[config.mk]
export PLATFORM = ihp-sg13g2
export DESIGN_NAME = proc_run_ctrl
export DESIGN_NICKNAME = d
export VERILOG_FILES = /design/src/rtl/proc_run_pkg.sv /design/src/rtl/btn_sync_edge.sv /design/src/rtl/proc_run_ctrl.sv
export SDC_FILE = /design/constraint.sdc
export NUM_CORES = 1
export LEC_CHECK = 0
export BUFFER_PORTS_ARGS = -buffer_cell sg13g2_buf_2
export CAP_MARGIN = 15
export CORE_UTILIZATION = 55
export CTS_CLUSTER_DIAMETER = 150
export CTS_CLUSTER_SIZE = 6
export DETAILED_ROUTE_END_ITERATION = 10
export PLACE_DENSITY = 0.79
export SYNTH_ARGS = -nofsm -noshare
export SYNTH_HDL_FRONTEND = slang
export SYNTH_SLANG_ARGS = --single-unit
[constraint.sdc]
create_clock -name clk -period 2.6 [get_ports clk]
set_input_delay 0.13 -clock clk [delete_from_list [all_inputs] [get_ports clk]]
set_output_delay 0.13 -clock clk [all_outputs]
set_load 0.05 [all_outputs]
[src/rtl/proc_run_pkg.sv]
// Shared types for the processor run controller: run modes and controller states.
// Latency: n/a (types and constants only).
// Backpressure: n/a.
package proc_run_pkg;

    typedef enum logic [1:0] {
        MODE_RUN   = 2'b00,
        MODE_STEP  = 2'b01,
        MODE_BURST = 2'b10,
        MODE_HOLD  = 2'b11
    } run_mode_t;

    typedef enum logic [2:0] {
        ST_RESET = 3'd0,
        ST_IDLE  = 3'd1,
        ST_RUN   = 3'd2,
        ST_STEP  = 3'd3,
        ST_BURST = 3'd4
    } run_state_t;

endpackage

[src/rtl/btn_sync_edge.sv]
// Synchronizes a raw asynchronous button and emits a one-cycle pulse on its rising edge.
// Latency: pulse is registered; visible after the 3rd edge following the first high sample.
// Backpressure: none; a pulse is emitted once per press regardless of hold time.
module btn_sync_edge (
    input  logic clk,
    input  logic arst_n,
    input  logic btn,
    output logic rise
);

    logic sync1;
    logic sync2;
    logic sync3;

    // Two-flop synchronizer, a delay flop for edge detection, and a registered edge pulse.
    always_ff @(posedge clk or negedge arst_n) begin
        if (!arst_n) begin
            sync1 <= 1'b0;
            sync2 <= 1'b0;
            sync3 <= 1'b0;
            rise  <= 1'b0;
        end else begin
            sync1 <= btn;
            sync2 <= sync1;
            sync3 <= sync2;
            rise  <= sync2 & ~sync3;
        end
    end

endmodule

[src/rtl/proc_run_ctrl.sv]
// Run controller for the processor: registered cpu_rst/cpu_ce in free-run, step, burst and hold modes.
// Latency: all outputs registered; enable follows the sampling edge of mode/start, step edges 3 edges after the button.
// Backpressure: none; mode/start/burst_len are only acted on in IDLE, step edges outside IDLE are dropped.
module proc_run_ctrl
    import proc_run_pkg::*;
#(
    parameter int RST_CYCLES = 4,
    parameter int BURST_W    = 16,
    parameter int CYC_W      = 32
) (
    input  logic               clk,
    input  logic               rst,
    input  logic [1:0]         mode,
    input  logic               step_btn,
    input  logic               start,
    input  logic [BURST_W-1:0] burst_len,
    input  logic               soft_rst,
    output logic               cpu_rst,
    output logic               cpu_ce,
    output logic               busy,
    output logic               done,
    output logic [CYC_W-1:0]   cycle_count
);

    localparam int RCNT_W = (RST_CYCLES < 2) ? 1 : $clog2(RST_CYCLES + 1);
    localparam logic [RCNT_W-1:0] RST_LOAD = RCNT_W'(RST_CYCLES);

    run_state_t         state;
    logic [RCNT_W-1:0]  rst_cnt;
    logic [BURST_W-1:0] burst_rem;
    logic               step_rise;
    run_mode_t          mode_q;

    assign mode_q = run_mode_t'(mode);

    btn_sync_edge u_step_sync (
        .clk    (clk),
        .arst_n (rst),
        .btn    (step_btn),
        .rise   (step_rise)
    );

    // Controller FSM with its reset and burst counters; every output is set on the transition edge.
    always_ff @(posedge clk or negedge rst) begin
        if (!rst) begin
            state     <= ST_RESET;
            rst_cnt   <= RST_LOAD;
            burst_rem <= '0;
            cpu_rst   <= 1'b1;
            cpu_ce    <= 1'b0;
            busy      <= 1'b1;
            done      <= 1'b0;
        end else begin
            done <= 1'b0;
            if (soft_rst) begin
                // Abandons anything in flight, including a burst, without a done pulse.
                state     <= ST_RESET;
                rst_cnt   <= RST_LOAD;
                burst_rem <= '0;
                cpu_rst   <= 1'b1;
                cpu_ce    <= 1'b0;
                busy      <= 1'b1;
            end else begin
                case (state)
                    ST_RESET: begin
                        if (rst_cnt == RCNT_W'(1)) begin
                            state   <= ST_IDLE;
                            cpu_rst <= 1'b0;
                            busy    <= 1'b0;
                        end else begin
                            rst_cnt <= rst_cnt - RCNT_W'(1);
                        end
                    end
                    ST_IDLE: begin
                        cpu_ce <= 1'b0;
                        case (mode_q)
                            MODE_RUN: begin
                                state  <= ST_RUN;
                                cpu_ce <= 1'b1;
                                busy   <= 1'b1;
                            end
                            MODE_STEP: begin
                                if (step_rise) begin
                                    state  <= ST_STEP;
                                    cpu_ce <= 1'b1;
                                end
                            end
                            MODE_BURST: begin
                                if (start) begin
                                    if (burst_len != '0) begin
                                        state     <= ST_BURST;
                                        burst_rem <= burst_len;
                                        cpu_ce    <= 1'b1;
                                        busy      <= 1'b1;
                                    end else begin
                                        done <= 1'b1;
                                    end
                                end
                            end
                            default: begin
                            end
                        endcase
                    end
                    ST_RUN: begin
                        if (mode_q == MODE_RUN) begin
                            cpu_ce <= 1'b1;
                        end else begin
                            state  <= ST_IDLE;
                            cpu_ce <= 1'b0;
                            busy   <= 1'b0;
                        end
                    end
                    ST_STEP: begin
                        // Single enable cycle already issued; button is ignored until IDLE.
                        state  <= ST_IDLE;
                        cpu_ce <= 1'b0;
                    end
                    ST_BURST: begin
                        // burst_rem counts enable cycles still owed, including the current one.
                        if (burst_rem == BURST_W'(1)) begin
                            state  <= ST_IDLE;
                            cpu_ce <= 1'b0;
                            busy   <= 1'b0;
                            done   <= 1'b1;
                        end else begin
                            burst_rem <= burst_rem - BURST_W'(1);
                        end
                    end
                    default: begin
                        state   <= ST_RESET;
                        rst_cnt <= RST_LOAD;
                        cpu_rst <= 1'b1;
                        cpu_ce  <= 1'b0;
                        busy    <= 1'b1;
                    end
                endcase
            end
        end
    end

    // Retired-cycle counter: counts enabled cycles, sticks at all-ones, cleared by soft reset.
    always_ff @(posedge clk or negedge rst) begin
        if (!rst) begin
            cycle_count <= '0;
        end else if (soft_rst) begin
            cycle_count <= '0;
        end else if (cpu_ce && (cycle_count != '1)) begin
            cycle_count <= cycle_count + CYC_W'(1);
        end
    end

endmodule

==> out/metrics.cfg, run 1 <==
[critical_path]
end_kind=flop
worstPathRequired_ns=2.81
worstSetupStartpointType=flop
worstPathMaxFanout=8
crit_type=reg2reg
critPathArrivalTime_ns=1.97

[yosys]
ys_ff_latch=62
synthCells=483
syn-num-nets=506
syn_area_sq_um=7080
ys_seq_area_frac=0.429
avgSynthCellArea_sq_um=14.7
ys_types=29
yosysWarnings=1

[detailed_routing]
route.metal4.wl_microns=571
drc_errors=0
firstDrtPassIters=5
wl_per_cell_microns=25.3
vias_per_cell=6.78
vias=3832
drt_wl_total_mm=14.3
wl_metal2_mm=7.65
metal3WireLength_mm=6.05
drtIter0Drc=257
drtAntennaViolNets=0

[die]
core_area_sq_um=12400
pin_count=59
initial_utilization=0.573
die_height_microns=148
fp.dieW_microns=148
rows=29
die_area_sq_um=22000
taps=0

[placement]
place_hpwl_mm=10.9
dpl_cell_area_sq_um=7550
place_inst=541
routabilityCongestion=0.485
io_buffers=58

[clock_network]
clk_pin_slew_ns=0.03
cts_max_path_buffers=2
clock_latency_ns=0.33
cts_buffers=17
cts_root_buf=buf_4
htree_levels=4
clkSinkCount=62
postCtsSetupBuffers=0
cts_tree=built

[timing]
finalClockSkew_ns=0.00313
finalCriticalPeriod_ns=1.76
setup_viol=0
drv_fanout=1
rsz0062_at_grt=no
timing.setup.tns_ns=0
finalHoldViolCount=0
timing.final.crit_share=0.678
relSlewSlack=0.790
fmax_ghz=0.568
tightestPinTransition_ns=0.526
slew_viol_final=0

[global_routing]
overflow=0
grt_max_degree=17
grt_usage=0.0915
antenna_found_initial=0
grt_pass1_vias=3688
grt_pass1_wl_mm=23.2

[final_layout]
final_common_cell=dfrbpq_1
fin_nets=588
fin_cells=565
n_fill_cell=634
diodes=0
drive_above_1_share=0.138
final_cell_mix=62 x dfrbpq_1, 58 x buf_2, 54 x a21oi_1, 41 x o21ai_1, 40 x buf_1
area_growth_pct=13.4
final_area_sq_um=8030
fin_util=0.650

[pwr]
ir_drop_v=0.00266
total_power_mw=2.55
power_density_nw_per_um2=318
p_leak_nw=311

[min_path]
hold_class=in2reg

[outcome]
status=finished, violations left
violations=max-fanout violations

[flow_run]
cap_violations=0

[path summary, 6_finish.rpt]
kind / to / start / slack (ns) / cells after the start
hold / removal: burst_rem[2] / burst_len[2] / 0.02 / 3
setup / recovery: cycle_count[13] / cycle_count[18] / 0.84 / 7
setup reg to reg: cycle_count[13] / cycle_count[18] / 0.84 / 7
min in group asynchronous: burst_rem[14] / rst / 0.39 / 2
max in group asynchronous: cycle_count[2] / rst / 1.51 / 5
hold reg to reg: u_step_sync.sync2 / u_step_sync.sync1 / 0.19 / 0
[repair_timing]
item / CTS / global route
endpoints found under the hold margin: 3 / 2
gates resized for setup: 0 / 0
hold buffers: 3 / 2
[synthesized netlist by cell type]
library cell,n,area share
nor2_1,36,0.037
buf_2,4,0.0051
nor4_2,2,0.0061
or3_1,15,0.027
buf_1,34,0.035
a21o_1,2,0.0036
nand3b_1,8,0.014
and3_1,6,0.011
nor4_1,13,0.020
buf_8,1,0.0033
or4_1,3,0.0061
nor3_1,23,0.029
dfrbpq_1,62,0.43
or2_1,10,0.013
a21oi_1,54,0.069
and4_1,9,0.018
nand2b_1,4,0.0051
nand4_1,17,0.026
inv_1,18,0.014
mux2_1,14,0.036
o21ai_1,41,0.053
a22oi_1,15,0.023
nor3_2,1,0.0023
nand2_1,34,0.035
nand3_1,13,0.017
nor2b_1,21,0.027
a221oi_1,2,0.0041
buf_16,1,0.0064
and2_1,20,0.026
[cell families (layout without fill, tap and decap cells)]
logic type / after synthesis / in the layout / share of synthesized area
and+or+nand+nor: 235 / 235 / 0.319
muxes: 14 / 14 / 0.0359
AOI/OAI and AO/OA: 114 / 114 / 0.152
buffers and inverters: 58 / 140 / 0.0635
DFF: 62 / 62 / 0.429
[flip-flops by register name (all words and copies together) (netlist names)]
name               count
rst_cnt                3
cpu_rst                1
u_step_sync.sync2      1
u_step_sync.rise       1
done                   1
burst_rem             16
u_step_sync.sync3      1
busy                   1
cycle_count           32
u_step_sync.sync1      1
state                  3
cpu_ce                 1
[final cells by class]
| type | count | area [sq um] | area share |
|---|---|---|---|
| inverter | 18 | 98.0 | 0.0122 |
| clock buffer | 17 | 392 | 0.0488 |
| timing repair buffer | 103 | 898 | 0.112 |
| clock inverter | 2 | 10.9 | 0.00136 |
| sequential | 62 | 3040 | 0.378 |
| multi-input combinational | 363 | 3600 | 0.448 |
[through the flow]
stage          worst slack, ns  hold slack (ns)
6_report                 0.838           0.0219
5_1_grt                  0.702           0.0113
4_1_cts                  0.871          0.00206
3_5_place_dp             0.902            0.184
3_3_place_gp             0.922            0.184
2_1_floorplan             1.06            0.162
[critical path: stages (launching register included)]
cell and delay [ns]:
dfrbpq_1 0.23, and3_1 0.22, nand4_1 0.21, nor3_1 0.35
buf_1 0.25, buf_1 0.19, or3_1 0.12, a21oi_1 0.07
[power breakdown]
group          internal, mW  switching [mW]
registers              1.38          0.0490
logic                 0.154           0.234
clock network         0.465           0.270
total                  2.00           0.553
[layer usage]
layer / vias to the layer above / share of wire / GRT usage
Metal5: - / 0.0020 / 0
Metal4: 6 / 0.040 / 0.00167
Metal3: 140 / 0.42 / 0.135
Metal2: 1752 / 0.54 / 0.242
Metal1: 1934 / - / -
Power figures use the tool's default switching activity.
==> run 2, diff against run 1 <==
clock period = 1.8 ns   (was 2.6 ns; I/O delays follow)
==> out/metrics.cfg, run 2 (same netlist as run 1, synthesis figures left out) <==
[placement]
dpl_cell_area_sq_um=7640  ; +1.2%
io_buffers=58  ; unchanged
place_hpwl_mm=11.0  ; +0.95%
routabilityCongestion=0.486  ; +0.29%

[final_layout]
max_flop_register=cycle_count
largestRegisters=cycle_count: 32 flops, burst_rem: 16 flops
final_cell_mix=63 x buf_2, 62 x dfrbpq_1, 54 x a21oi_1, 43 x buf_1, 41 x o21ai_1
diodes=0  ; unchanged
n_fill_cell=616  ; -2.8%
regArea_sq_um=3040  ; unchanged
final_common_cell=buf_2
multi_input_area_sq_um=3600  ; unchanged
largest_reg_flops=32  ; unchanged
fin_util=0.667  ; +0.0179
drive_above_1_share=0.144  ; +0.00628
final_area_sq_um=8250  ; +2.8%
fin_nets=605  ; +2.9%
area_growth_pct=16.5

[critical_path]
critPathBufInv=1  ; -1
crit_type=reg2reg
cp_common_cell=or3_1
cp_slowest_cell=nand4_1
end_kind=flop
worstSetupStartpointType=flop
path_cells=and4_1 > nand4_1 > buf_1 > or3_1 > or3_1 > a21oi_1
worstPathRequired_ns=2.00  ; -0.81 ns
critPathArrivalTime_ns=1.79  ; -0.18 ns
path_delay_family=simple AND/OR/NAND/NOR gates
slowest_delay_ns=0.39  ; +0.04 ns
worstPathMaxFanout=8  ; unchanged

[detailed_routing]
drtAntennaViolNets=0  ; unchanged
wl_per_cell_microns=24.8  ; -2.1%
drtIter0Drc=464  ; +81%
drc_errors=0  ; unchanged
drt_wl_total_mm=14.4  ; +0.80%
vias_per_cell=6.68  ; -1.5%
vias=3887  ; +1.4%
firstDrtPassIters=5  ; unchanged

[timing]
timing.setup.tns_ns=0  ; unchanged
setup_viol=0  ; unchanged
finalCriticalPeriod_ns=1.59  ; -0.176 ns
slew_viol_final=0  ; unchanged
tightestPinTransition_ns=0.432  ; -0.0945 ns
finalHoldViolCount=0  ; unchanged
drv_fanout=1  ; unchanged
finalClockSkew_ns=0.00504  ; +0.00191 ns
timing.final.crit_share=0.881  ; +0.203
rsz0062_at_grt=no
fmax_ghz=0.631  ; +11%
hold-worst-slack_ns=0.0383  ; +0.0164 ns
relSlewSlack=0.828  ; +0.0377

[outcome]
violations=max-fanout violations
status=finished, violations left

[clock_network]
cts_root_buf=buf_4
clock_latency_ns=0.33  ; about the same
clkSinkCount=62  ; unchanged
postCtsResizedCells=0  ; unchanged
postCtsSetupBuffers=0  ; unchanged
cts_tree=built
cts.hold.buffers_added=12  ; +9
clk_pin_slew_ns=0.03  ; about the same
htree_levels=4  ; unchanged
cts_max_path_buffers=2  ; unchanged
cts_buffers=17  ; unchanged

[pwr]
power_density_nw_per_um2=450  ; +42%
power.internal_mw=2.91  ; +45%
p_switching_mw=0.809  ; +46%
p_clk_frac=0.284  ; -0.004
p_seq_frac=0.558  ; -0.002
p_leak_nw=305  ; -1.9%
ir_drop_v=0.00523  ; +97%
comb_power_share=0.158  ; +0.006
total_power_mw=3.72  ; +45%
netSwitchingFraction=0.218  ; +0.00132

[die]
die_area_sq_um=22000  ; unchanged
initial_utilization=0.573  ; unchanged
rows=29  ; unchanged
taps=0  ; unchanged
fp.dieW_microns=148  ; unchanged
die_height_microns=148  ; unchanged
core_area_sq_um=12400  ; unchanged
pin_count=59  ; unchanged

[global_routing]
overflow=0  ; unchanged
grt_max_degree=17  ; unchanged
grt_pass1_vias=3673  ; -0.41%
antenna_found_initial=0  ; unchanged
grt_pass1_wl_mm=23.0  ; -0.71%
grt_usage=0.0907  ; -0.000822

[min_path]
hold_class=in2reg

[flow_run]
cap_violations=0  ; unchanged

run 2: cell count changes in the layout (fill, tap and decap cells not counted):
cell | previous run | this run
dlygate4sd3_1 | 5 | 13
buf_8 | 16 | 17
buf_2 | 58 | 63
buf_1 | 40 | 43
run 2: per-layer routing:
layer / part of all wire / wire, microns / vias up / GRT usage
Metal3: 0.42 / 6030 / 144 / 0.131
Metal5: 0.0040 / 57 / - / 0
Metal4: 0.058 / 836 / 8 / 0.00502
Metal1: - / - / 1975 / -
Metal2: 0.52 / 7490 / 1760 / 0.240
run 2: metrics by stage:
stage | instances | setup WS, ns
after CTS | 581 | 0.222
after global placement | 550 | 0.258
after global routing | 582 | 0.0566
after floorplan | 483 | 0.256
final | 582 | 0.214
after detailed placement | 550 | 0.241
run 2: worst reg2reg max path: stages, from the launching register on:
cell and delay [ns]:
dfrbpq_1 0.26, and4_1 0.28, nand4_1 0.39, buf_1 0.18, or3_1 0.15, or3_1 0.13, a21oi_1 0.07
run 2: area by class of cell:
cell class                      instances  share of cell area
Timing Repair Buffer                  120               0.136
Inverter                               18              0.0119
Clock buffer                           17              0.0475
Multi-Input combinational cell        363               0.436
Clock inverter                          2             0.00132
Sequential cell                        62               0.368
run 2: final timing paths:
path	cells after the start	from	slack, ns	to
worst max register to register	6	cpu_ce	0.21	cycle_count[23]
worst min register to register	0	u_step_sync.sync1	0.20	u_step_sync.sync2
min in group asynchronous	2	rst	0.37	cycle_count[14]
worst max-delay path	6	cpu_ce	0.21	cycle_count[23]
worst min-delay path	3	mode[1]	0.04	state[1]
max in group asynchronous	4	rst	0.92	cycle_count[11]
run 2: power groups by stage:
stage / Clock [mW] / Combinational (mW) / Sequential, mW
6_report: 1.06 / 0.587 / 2.07
3_5_place_dp: 0 / 0.555 / 2.09
4_1_cts: 1.08 / 0.574 / 2.07
2_1_floorplan: 0 / 0.427 / 2.07
3_3_place_gp: 0 / 0.540 / 2.08
5_1_grt: 1.13 / 0.641 / 2.08
